### config.mk
export PLATFORM = ihp-sg13g2
export DESIGN_NAME = jk_cmd_arbiter
export DESIGN_NICKNAME = d
export VERILOG_FILES = /design/src/rtl/jk_arb_pkg.sv /design/src/rtl/jk_rr_pick.sv /design/src/rtl/jk_cmd_arbiter.sv
export SDC_FILE = /design/constraint.sdc
export NUM_CORES = 1
export LEC_CHECK = 0
export BUFFER_PORTS_ARGS = -buffer_cell sg13g2_buf_2
export CELL_PAD_IN_SITES_DETAIL_PLACEMENT = 0
export CELL_PAD_IN_SITES_GLOBAL_PLACEMENT = 2
export CORE_AREA = 20 20 83 86
export DETAILED_ROUTE_END_ITERATION = 6
export DIE_AREA = 0 0 103 106
export GPL_TIMING_DRIVEN = 0
export PLACE_DENSITY = 0.8
export SLEW_MARGIN = 40
export SYNTH_ARGS = -nofsm -noshare
export SYNTH_HDL_FRONTEND = slang
export SYNTH_SLANG_ARGS = --single-unit
### constraint.sdc
create_clock -name clk -period 0.91 [get_ports clk]
set_input_delay 0.1365 -clock clk [delete_from_list [all_inputs] [get_ports clk]]
set_output_delay 0.1365 -clock clk [all_outputs]
set_load 0.02 [all_outputs]
### src/rtl/jk_arb_pkg.sv
// Shared definitions for the JK command arbiter.
// Holds the {k,j} command encoding, the arbiter state enum and the
// next-state function of a JK element, used to predict the value the
// element should settle to after a command has been issued.
package jk_arb_pkg;

  localparam logic [1:0] CMD_HOLD = 2'b00;
  localparam logic [1:0] CMD_SET  = 2'b01;
  localparam logic [1:0] CMD_CLR  = 2'b10;
  localparam logic [1:0] CMD_TOG  = 2'b11;

  typedef enum logic [1:0] {
    IDLE  = 2'd0,
    ISSUE = 2'd1,
    WAIT  = 2'd2,
    RESP  = 2'd3
  } arb_state_t;

  // Value a JK element holds after one cycle of command cmd from state cur.
  function automatic logic jk_next(input logic [1:0] cmd, input logic cur);
    logic nxt;
    case (cmd)
      CMD_HOLD: nxt = cur;
      CMD_SET:  nxt = 1'b1;
      CMD_CLR:  nxt = 1'b0;
      CMD_TOG:  nxt = ~cur;
      default:  nxt = cur;
    endcase
    return nxt;
  endfunction

endpackage

### src/rtl/jk_rr_pick.sv
// Round-robin picker (purely combinational).
// Ports:
//   req    - per-requester request vector
//   rr_ptr - index where the search starts (always < NREQ)
//   valid  - at least one request is asserted
//   idx    - first asserted request at or above rr_ptr, wrapping to 0
module jk_rr_pick
  import jk_arb_pkg::*;
#(
  parameter int NREQ = 2,
  parameter int IW   = 1
) (
  input  logic [NREQ-1:0] req,
  input  logic [IW-1:0]   rr_ptr,
  output logic            valid,
  output logic [IW-1:0]   idx
);

  int pos;

  // Scan NREQ positions starting at rr_ptr; the first hit wins.
  always_comb begin
    valid = 1'b0;
    idx   = {IW{1'b0}};
    pos   = 0;
    for (int off = 0; off < NREQ; off++) begin
      // rr_ptr + off never exceeds 2*NREQ-2, so one subtraction wraps it.
      pos = int'(rr_ptr) + off;
      pos = (pos >= NREQ) ? (pos - NREQ) : pos;
      if (!valid && req[pos]) begin
        valid = 1'b1;
        idx   = IW'(pos);
      end else begin
        valid = valid;
      end
    end
  end

endmodule

### src/rtl/jk_cmd_arbiter.sv
// Round-robin arbiter sharing one JK state element among NREQ requesters.
// A granted command is driven on j/k for one cycle, the element is given
// WAIT_CYC cycles to settle, and the captured value is returned with an
// error flag if it differs from the predicted result.
// Ports:
//   clk, reset       - clock, asynchronous active-low reset
//   req, cmd         - per-requester request and {k,j} command (2 bits each)
//   gnt              - one-hot grant, high during the issue cycle
//   done             - one-cycle response pulse
//   rsp_id           - requester served by the last response
//   rsp_state, err   - captured element value and mismatch flag
//   j, k, fsm_out    - drive to and state from the JK element
module jk_cmd_arbiter
  import jk_arb_pkg::*;
#(
  parameter  int NREQ     = 2,
  parameter  int WAIT_CYC = 1,
  localparam int IW       = (NREQ > 1) ? $clog2(NREQ) : 1
) (
  input  logic              clk,
  input  logic              reset,
  input  logic [NREQ-1:0]   req,
  input  logic [2*NREQ-1:0] cmd,
  output logic [NREQ-1:0]   gnt,
  output logic              done,
  output logic [IW-1:0]     rsp_id,
  output logic              rsp_state,
  output logic              err,
  output logic              j,
  output logic              k,
  input  logic              fsm_out
);

  localparam int CW = (WAIT_CYC > 1) ? $clog2(WAIT_CYC) : 1;

  arb_state_t    state;
  logic [IW-1:0] rr_ptr;
  logic [IW-1:0] idx;
  logic [1:0]    cmd_q;
  logic          expected;
  logic [CW-1:0] cnt;

  logic          pick_valid;
  logic [IW-1:0] pick_idx;
  logic [1:0]    pick_cmd;

  jk_rr_pick #(
    .NREQ (NREQ),
    .IW   (IW)
  ) u_pick (
    .req    (req),
    .rr_ptr (rr_ptr),
    .valid  (pick_valid),
    .idx    (pick_idx)
  );

  assign pick_cmd = cmd[{pick_idx, 1'b0} +: 2];

  // Transaction sequencer; every output is a register updated on entry to
  // the state that owns it, so outputs change only on a clock edge or reset.
  always_ff @(posedge clk or negedge reset) begin
    if (!reset) begin
      state     <= IDLE;
      rr_ptr    <= {IW{1'b0}};
      idx       <= {IW{1'b0}};
      cmd_q     <= CMD_HOLD;
      expected  <= 1'b0;
      cnt       <= {CW{1'b0}};
      gnt       <= {NREQ{1'b0}};
      done      <= 1'b0;
      rsp_id    <= {IW{1'b0}};
      rsp_state <= 1'b0;
      err       <= 1'b0;
      j         <= 1'b0;
      k         <= 1'b0;
    end else begin
      case (state)
        IDLE: begin
          if (pick_valid) begin
            idx   <= pick_idx;
            cmd_q <= pick_cmd;
            gnt   <= {{(NREQ-1){1'b0}}, 1'b1} << pick_idx;
            j     <= pick_cmd[0];
            k     <= pick_cmd[1];
            state <= ISSUE;
          end
        end
        ISSUE: begin
          // fsm_out still shows the pre-command value during this cycle.
          expected <= jk_next(cmd_q, fsm_out);
          cnt      <= CW'(WAIT_CYC - 1);
          gnt      <= {NREQ{1'b0}};
          j        <= 1'b0;
          k        <= 1'b0;
          state    <= WAIT;
        end
        WAIT: begin
          if (cnt == {CW{1'b0}}) begin
            rsp_state <= fsm_out;
            err       <= (fsm_out != expected);
            rsp_id    <= idx;
            done      <= 1'b1;
            state     <= RESP;
          end else begin
            cnt <= cnt - CW'(1);
          end
        end
        RESP: begin
          done   <= 1'b0;
          rr_ptr <= (idx == IW'(NREQ - 1)) ? {IW{1'b0}} : (idx + IW'(1));
          state  <= IDLE;
        end
        default: begin
          gnt   <= {NREQ{1'b0}};
          done  <= 1'b0;
          j     <= 1'b0;
          k     <= 1'b0;
          state <= IDLE;
        end
      endcase
    end
  end

endmodule
==> impl_metrics.toml, run 1 <==
[outcome]
outcome = "finished, final reports clean"

[sta]
hold_slack_ns = 0.156
skew_ns = 0.00290
finalCritPeriodShare = 0.926
fin_crit_ns = 0.843
relSlewSlack = 0.879
fanout_violations = 0
setup_violations = 0
tns_ns = 0
hold_viol = 0
rsz0062_at_grt = "false"
finalMaxSlewViolations = 0
tightest_slew_ns = 0.303
max_freq_mhz = 1190

[routing]
routedWlPerCell_um = 24.2
drt-total-wl_um = 2080
vias = 501
highest_layer = "Metal4"
viasPerCell = 5.83
detail-route-antenna-nets = 0
drc = 0
wl_metal2_um = 1070
wl_metal4_um = 15
drt-initial-drc-count = 15
wl_metal3_um = 999
first_pass_iters = 4

[final_layout]
area_delta_synth_final_pct = 18.8
final_design_area_no_fill_sq_mm = 0.00143
design.final.nets = 96
diodes = 0
final_layout_size_suffix_gt1_frac = 0.302
finalNonFillerCells = 86

[power]
p_int_mw = 1.85
ir_drop_mv = 14.4
power_mw = 2.50
power.switching_mw = 0.646
combinationalPowerShare = 0.306
clkPwrFrac = 0.101
p_seq_frac = 0.593
p_leak_nw = 151
powerDensity_mw_per_mm2 = 1740
switching_share = 0.259

[synth]
synth-seq-area-share = 0.609
syn_nets = 70
synth_cell_type_count = 17
netlist_area_sq_mm = 0.00121
synth.ff_latch_count = 15
synthCells = 61
yosys_warnings = 1
synth.avg_cell_area_sq_um = 19.8

[clock_network]
clk_latency_ns = 0.18
holdBufCountCts = 0
cts_tree = "built"
cts.clk_slew.worst_paths_ns = 0.05
cts_setup_buffers = 0
cts_max_level = 2
clock_path_buffers = 2
cts_buffers = 5
clockRootBuffer = "buf_2"
cts.sinks = 15

[floorplanning]
fp.dieH_um = 106
start_util = 0.320
tap_cells = 0
dieArea_sq_mm = 0.0109
core_sq_mm = 0.00377
io_pins = 17
rows = 16
dieWidth_um = 103

[worst_setup_path]
required_ns = 0.97
crit_path_max_incr_delay_ns = 0.21
arrival_ns = 0.90
start_kind = "flop"
critical_path_class = "reg2reg"
slowest_stage = "dfrbpq_2"
crit_family = "simple AND/OR/NAND/NOR gates"
cp_cell_sequence = "buf_16 -> buf_4 -> or2_1 -> o21ai_1 -> nand3_1"
critPathMaxFanout = 8
critPathBufInv = 2
endpoint_kind = "flop"

[global_route]
grt_pass1_wl_um = 3340
grt_max_degree = 9
antenna_found_initial = 0
grt_pass1_vias = 565
overflow = 0
grt_use_total = 0.0297

[placed_design]
place_hpwl_um = 1700
gp_congestion = 0.538
dpl.cell_count = 80
dpl_cell_area_sq_mm = 0.00137
port_buffers = 16

[job]
drv_cap = 0

[worst_hold_path]
min_path_type = "in2reg"
-- layout by cell type (no fill, tap or decap) --
master	n
dfrbpq_1	14
inv_1	3
or2_1	1
a21o_1	1
nand4_1	4
nand2b_2	1
nand2b_1	4
buf_2	21
buf_4	1
dfrbpq_2	1
nor2_1	1
o21ai_1	10
buf_16	1
nand3_1	6
nor3_1	1
mux2_1	2
a21oi_1	2
buf_1	2
nand2_1	8
xnor2_1	1
nor2_2	1
-- kinds of logic after synthesis --
logic type	after synthesis	share of synthesized area
xor+xnor	1	0.0120
simple gates	27	0.202
compound gates	13	0.101
mux	2	0.0301
buf+inv	3	0.0466
flops	15	0.609
-- cell usage after synthesis --
library cell | n | area [sq um]
a21o_1 | 1 | 12.7
buf_16 | 1 | 45.4
nor2_1 | 1 | 7.26
o21ai_1 | 10 | 90.7
dfrbpq_1 | 15 | 735
nand3_1 | 6 | 54.4
nand4_1 | 4 | 43.5
nand2_1 | 8 | 58.1
xnor2_1 | 1 | 14.5
a21oi_1 | 2 | 18.1
or2_1 | 1 | 9.07
mux2_1 | 2 | 36.3
nand2b_1 | 4 | 36.3
nor3_1 | 1 | 9.07
nor2_2 | 1 | 10.9
nand2b_2 | 1 | 14.5
inv_1 | 2 | 10.9
-- state kept, by name, indices dropped and copies added, names as in the netlist --
signal and cells:
idx 1, k 1, rsp_id 1, expected 1, state 2, done 1
err 1, cmd_q 2, j 1, rsp_state 1, gnt 2, rr_ptr 1
-- power by group through the flow --
stage	logic, mW	registers, mW	clock network [mW]
final	0.764	1.48	0.252
after detailed placement	0.767	1.49	0
after global placement	0.747	1.49	0
after CTS	0.773	1.49	0.263
after floorplan	0.432	1.56	0
after global routing	0.846	1.51	0.289
-- worst register-to-register path, stage by stage, from the launching register on --
cell and delay [ns]:
dfrbpq_2 0.21, buf_16 0.08, buf_4 0.09, or2_1 0.13, o21ai_1 0.12, nand3_1 0.09
-- path summary, 6_finish.rpt --
check                                      from                   end  slack, ns  depth (start not counted)
setup / recovery           state[1]$_DFFE_PN0P_  cmd_q[0]$_DFFE_PN0P_       0.07                          5
hold / removal                           req[0]    gnt[0]$_DFFE_PN0P_       0.16                          3
setup reg to reg           state[1]$_DFFE_PN0P_  cmd_q[0]$_DFFE_PN0P_       0.07                          5
hold reg to reg                 err$_DFFE_PN0P_       err$_DFFE_PN0P_       0.29                          2
max in group asynchronous                 reset    rr_ptr$_DFFE_PN0P_       0.52                          2
min in group asynchronous                 reset       err$_DFFE_PN0P_       0.34                          2
-- what timing repair did --
action                     4_1_cts  5_1_grt
gates resized for setup          2        1
setup endpoints to repair        5        1
hold endpoints to repair         0        0
-- area by class of cell --
| class | count | area (sq um) |
|---|---|---|
| Clock buffer | 5 | 45.4 |
| Clock inverter | 1 | 5.44 |
| Buffer | 1 | 45.4 |
| Multi-Input combinational cell | 43 | 415 |
| Sequential cell | 15 | 737 |
| Inverter | 2 | 10.9 |
| Timing Repair Buffer | 19 | 174 |
| Fill cell | 255 | 2340 |
-- metrics by stage --
| step | setup slack (ns) | utilization |
|---|---|---|
| 3_3_place_gp | 0.125 | 0.358 |
| 6_report | 0.0670 | 0.380 |
| 3_5_place_dp | -0.0487 | 0.364 |
| 2_1_floorplan | 0.217 | - |
| 5_1_grt | 0.0258 | 0.380 |
| 4_1_cts | 0.0193 | 0.378 |
-- metal layers --
| metal | vias to the layer above | GRT usage |
|---|---|---|
| Metal1 | 277 | - |
| Metal2 | 222 | 0.0690 |
| Metal3 | 2 | 0.0520 |
| Metal4 | 0 | 0 |
| Metal5 | - | 0 |
Power figures use the tool's default switching activity.
==> run 2, diff against run 1 <==
==> constraint.sdc (replaced) <==
create_clock -name clk -period 0.8 [get_ports clk]
set_input_delay 0.12 -clock clk [delete_from_list [all_inputs] [get_ports clk]]
set_output_delay 0.12 -clock clk [all_outputs]
set_load 0.02 [all_outputs]
==> impl_metrics.toml, run 2 (synthesized netlist as in run 1, its figures left out) <==
[outcome]
outcome = "finished, final reports clean"

[global_route]
overflow = 0
antenna_found_initial = 0
grt_use_total = 0.0299
grt_max_degree = 9
grt_pass1_vias = 571
grt_pass1_wl_um = 3370

[sta]
hold_viol = 0
skew_ns = 0.00348
tightest_slew_ns = 0.214
max_freq_mhz = 1350
layout_setup_ws_ns = 0.0578
finalMaxSlewViolations = 0
hold_slack_ns = 0.144
fin_crit_ns = 0.742
fanout_violations = 0
rsz0062_at_grt = "false"
relSlewSlack = 0.915
finalCritPeriodShare = 0.928
setup_violations = 0
tns_ns = 0

[floorplanning]
fp.dieH_um = 106
dieWidth_um = 103
rows = 16
tap_cells = 0
start_util = 0.320
dieArea_sq_mm = 0.0109
core_sq_mm = 0.00377
io_pins = 17

[worst_hold_path]
whs_endpoint = "gnt[0]$_DFFE_PN0P_"
holdPathStages = 3
hp-start = "req[0]"
min_path_type = "in2reg"

[placed_design]
dpl.cell_count = 80
gp_congestion = 0.538
port_buffers = 16
place_hpwl_um = 1700
dpl_cell_area_sq_mm = 0.00137
dp_slack_ns = -0.159

[power]
powerDensity_mw_per_mm2 = 1960
ir_drop_mv = 17.2
power_mw = 2.82
p_leak_nw = 150

[final_layout]
diodes = 0
design.final.nets = 99
largestRegisters = "cmd_q x2, gnt x2, state x2"
utilization = 0.380
final_common_cell = "buf_2"
layout_common_cells = "21 x buf_2, 13 x dfrbpq_1, 10 x o21ai_1, 8 x nand2_1"
finalNonFillerCells = 89
final_design_area_no_fill_sq_mm = 0.00144
filler_cell_count = 259
final_layout_size_suffix_gt1_frac = 0.303
area_delta_synth_final_pct = 18.9

[routing]
first_pass_iters = 4
wl_metal4_um = 0
detail-route-antenna-nets = 0
viasPerCell = 5.69
highest_layer = "Metal3"
wl_metal2_um = 1120
wl_metal3_um = 999
drt-initial-drc-count = 26
drc = 0
vias = 506
routedWlPerCell_um = 23.8
drt-total-wl_um = 2120

[worst_setup_path]
r2r_slack_ns = 0.06
arrival_ns = 0.81
worstReg2RegEnd = "idx$_DFFE_PN0P_"
start_kind = "flop"
critPathMaxFanout = 8
endpoint_kind = "flop"
reg2reg_depth = 5
required_ns = 0.87
critical_path_class = "reg2reg"
r2r-start = "state[1]$_DFFE_PN0P_"

[clock_network]
cts_tree = "built"
cts_buffers = 5
cts.clk_slew.worst_paths_ns = 0.05
clock_path_buffers = 2
cts_max_level = 2
cts.sinks = 15
clk_latency_ns = 0.18
clockRootBuffer = "buf_2"
holdBufCountCts = 0

[job]
drv_cap = 0
run 2: cell count changes in the layout (fill, tap and decap cells not counted):
cell and change:
buf_16 -1, dfrbpq_2 +1, buf_4 -1, nor3_1 -1, buf_8 +1, buf_1 +4
dfrbpq_1 -1, nor3_2 +1
run 2: power by group:
part,internal (mW),switching [mW],total (mW)
Clock,0.127,0.161,0.288
Combinational,0.408,0.430,0.838
Sequential,1.54,0.153,1.69
run 2: what timing repair did:
| action | CTS | global route |
|---|---|---|
| cloned | 0 | 0 |
| setup endpoints to repair | 11 | 4 |
| gates resized for setup | 5 | 1 |
| pin swaps | 4 | 4 |
| setup buffers | 2 | 3 |
run 2: worst max path at each step:
stage                                    start                    to  slack [ns]  cells past startpoint
after detailed placement  state[1]$_DFFE_PN0P_  cmd_q[0]$_DFFE_PN0P_       -0.16                      5
final                     state[1]$_DFFE_PN0P_       idx$_DFFE_PN0P_        0.06                      5
after CTS                 state[1]$_DFFE_PN0P_  cmd_q[0]$_DFFE_PN0P_        0.01                      4
after floorplan           state[1]$_DFFE_PN0P_  cmd_q[0]$_DFFE_PN0P_        0.11                      4
after global routing      state[1]$_DFFE_PN0P_  cmd_q[0]$_DFFE_PN0P_        0.01                      4
after global placement    state[0]$_DFFE_PN0P_         k$_DFFE_PN0P_        0.02                      3
run 2: area by class of cell:
class / count / area (sq um) / area share
Sequential cell: 15 / 738 / 0.515
Multi-Input combinational cell: 43 / 423 / 0.295
Timing Repair Buffer: 23 / 212 / 0.148
Clock buffer: 5 / 45.4 / 0.0316
Inverter: 2 / 10.9 / 0.00759
Clock inverter: 1 / 5.44 / 0.00379
run 2: layer usage:
metal / vias up / GRT usage
Metal5: - / 0
Metal4: 0 / 0
Metal3: 0 / 0.0520
Metal1: 282 / -
Metal2: 224 / 0.0699
run 2: critical path, cell delays in order, from the launching register on:
cell and delay, ns:
dfrbpq_2 0.21, buf_8 0.09, or2_1 0.13, buf_1 0.07, o21ai_1 0.08, nand2_1 0.05
==> run 3, diff against run 2 <==
--- a/config.mk
+++ b/config.mk
@@ -11,7 +11,6 @@
 export CORE_AREA = 20 20 83 86
 export DETAILED_ROUTE_END_ITERATION = 6
 export DIE_AREA = 0 0 103 106
-export GPL_TIMING_DRIVEN = 0
 export PLACE_DENSITY = 0.8
 export SLEW_MARGIN = 40
 export SYNTH_ARGS = -nofsm -noshare
==> impl_metrics.toml, run 3 (synthesized netlist as in run 1, its figures left out) <==
[outcome]
outcome = "finished, final reports clean"

[final_layout]
design.final.nets = 94
filler_cell_count = 253
area.sequential_sq_um = 737
multi_input_area_sq_um = 423
final_common_cell = "buf_2"
final_layout_size_suffix_gt1_frac = 0.321
diodes = 0
utilization = 0.371
finalNonFillerCells = 84
largestRegisters = "cmd_q x2, gnt x2, state x2"
area_delta_synth_final_pct = 15.9
layout_common_cells = "22 x buf_2, 14 x dfrbpq_1, 10 x o21ai_1, 8 x nand2_1, 6 x nand3_1"

[global_route]
grt_use_total = 0.0312
overflow = 0
grt_pass1_wl_um = 3510
grt_pass1_vias = 582
grt_max_degree = 9
antenna_found_initial = 0

[routing]
drt-initial-drc-count = 34
detail-route-antenna-nets = 0
first_pass_iters = 4
routedWlPerCell_um = 25.1
drc = 0
vias = 478
drt-total-wl_um = 2110
viasPerCell = 5.69

[clock_network]
clk_latency_ns = 0.18
cts_tree = "built"
cts_buffers = 5
cts_max_level = 2
cts_setup_buffers = 0
cts_resized = 0
clockRootBuffer = "buf_2"
cts.sinks = 15
cts.clk_slew.worst_paths_ns = 0.05
clock_path_buffers = 2
holdBufCountCts = 0

[power]
combinationalPowerShare = 0.276
power_mw = 2.74
p_seq_frac = 0.617
switching_share = 0.267
ir_drop_mv = 5.75
p_int_mw = 2.01
p_leak_nw = 153
power.switching_mw = 0.733
clkPwrFrac = 0.107
powerDensity_mw_per_mm2 = 1960

[floorplanning]
start_util = 0.320
core_sq_mm = 0.00377
fp.dieH_um = 106
rows = 16
dieWidth_um = 103
io_pins = 17
tap_cells = 0
dieArea_sq_mm = 0.0109

[placed_design]
port_buffers = 16
gp_congestion = 0.539
place_hpwl_um = 1660
dpl.cell_count = 78

[sta]
hold_viol = 0
finalMaxSlewViolations = 0
fin_crit_ns = 0.745
relSlewSlack = 0.932
tns_ns = 0
finalCritPeriodShare = 0.931
max_freq_mhz = 1340
setup_violations = 0
skew_ns = 0.00130
tightest_slew_ns = 0.170
rsz0062_at_grt = "false"
fanout_violations = 0

[worst_setup_path]
crit_path_max_incr_delay_ns = 0.24
cp_cell_sequence = "nor2_2 -> nand4_1 -> nand3_1"
endpoint_kind = "flop"
critPathMaxFanout = 6
start_kind = "flop"
required_ns = 0.86
critical_path_class = "reg2reg"
slowest_stage = "dfrbpq_1"
arrival_ns = 0.81

[worst_hold_path]
min_path_type = "in2reg"

[job]
drv_cap = 0
run 3: cell types whose count changed in the layout (fill, tap and decap cells not counted), sizes merged:
cell	previous run	this run
buf	28	23
run 3: worst paths after layout:
kind | from | to | slack (ns) | cells after the start
min | cmd[3] | k$_DFFE_PN0P_ | 0.14 | 3
max reg2reg | state[1]$_DFFE_PN0P_ | cmd_q[1]$_DFFE_PN0P_ | 0.06 | 3
max in group asynchronous | reset | gnt[0]$_DFFE_PN0P_ | 0.48 | 2
max | state[1]$_DFFE_PN0P_ | cmd_q[1]$_DFFE_PN0P_ | 0.06 | 3
min reg2reg | err$_DFFE_PN0P_ | err$_DFFE_PN0P_ | 0.28 | 2
min in group asynchronous | reset | cmd_q[1]$_DFFE_PN0P_ | 0.20 | 1
run 3: worst max-delay path, delay by kind of cell (launching register included):
family | cells | cell delay (ns)
flip-flops | 1 | 0.24
AND/OR/NAND/NOR | 3 | 0.38
run 3: metal layers:
layer	track usage	routed length, um	share of wire
Metal4	0	14	0.0066
Metal5	0	0	0
Metal3	0.0533	975	0.46
Metal2	0.0745	1120	0.53
run 3: power by group through the flow:
stage | Combinational [mW] | Sequential, mW | Clock, mW
3_5_place_dp | 0.766 | 1.70 | 0
5_1_grt | 0.850 | 1.73 | 0.330
6_report | 0.756 | 1.69 | 0.295
4_1_cts | 0.766 | 1.69 | 0.305
3_3_place_gp | 0.756 | 1.70 | 0
2_1_floorplan | 0.491 | 1.77 | 0
run 3: final cells by class:
type,count,share of cell area
Inverter,2,0.00778
Clock buffer,5,0.0324
Sequential cell,15,0.527
Timing Repair Buffer,18,0.127
Multi-Input combinational cell,43,0.302
Clock inverter,1,0.00389
run 3: per-stage QoR:
stage / worst slack, ns / hold WS (ns) / area [sq um]
3_3_place_gp: 0.0561 / 0.275 / 1340
3_5_place_dp: 0.0399 / 0.275 / 1340
5_1_grt: 0.000683 / 0.138 / 1400
6_report: 0.0552 / 0.142 / 1400
4_1_cts: 0.0135 / 0.138 / 1390
2_1_floorplan: 0.107 / 0.217 / 1210
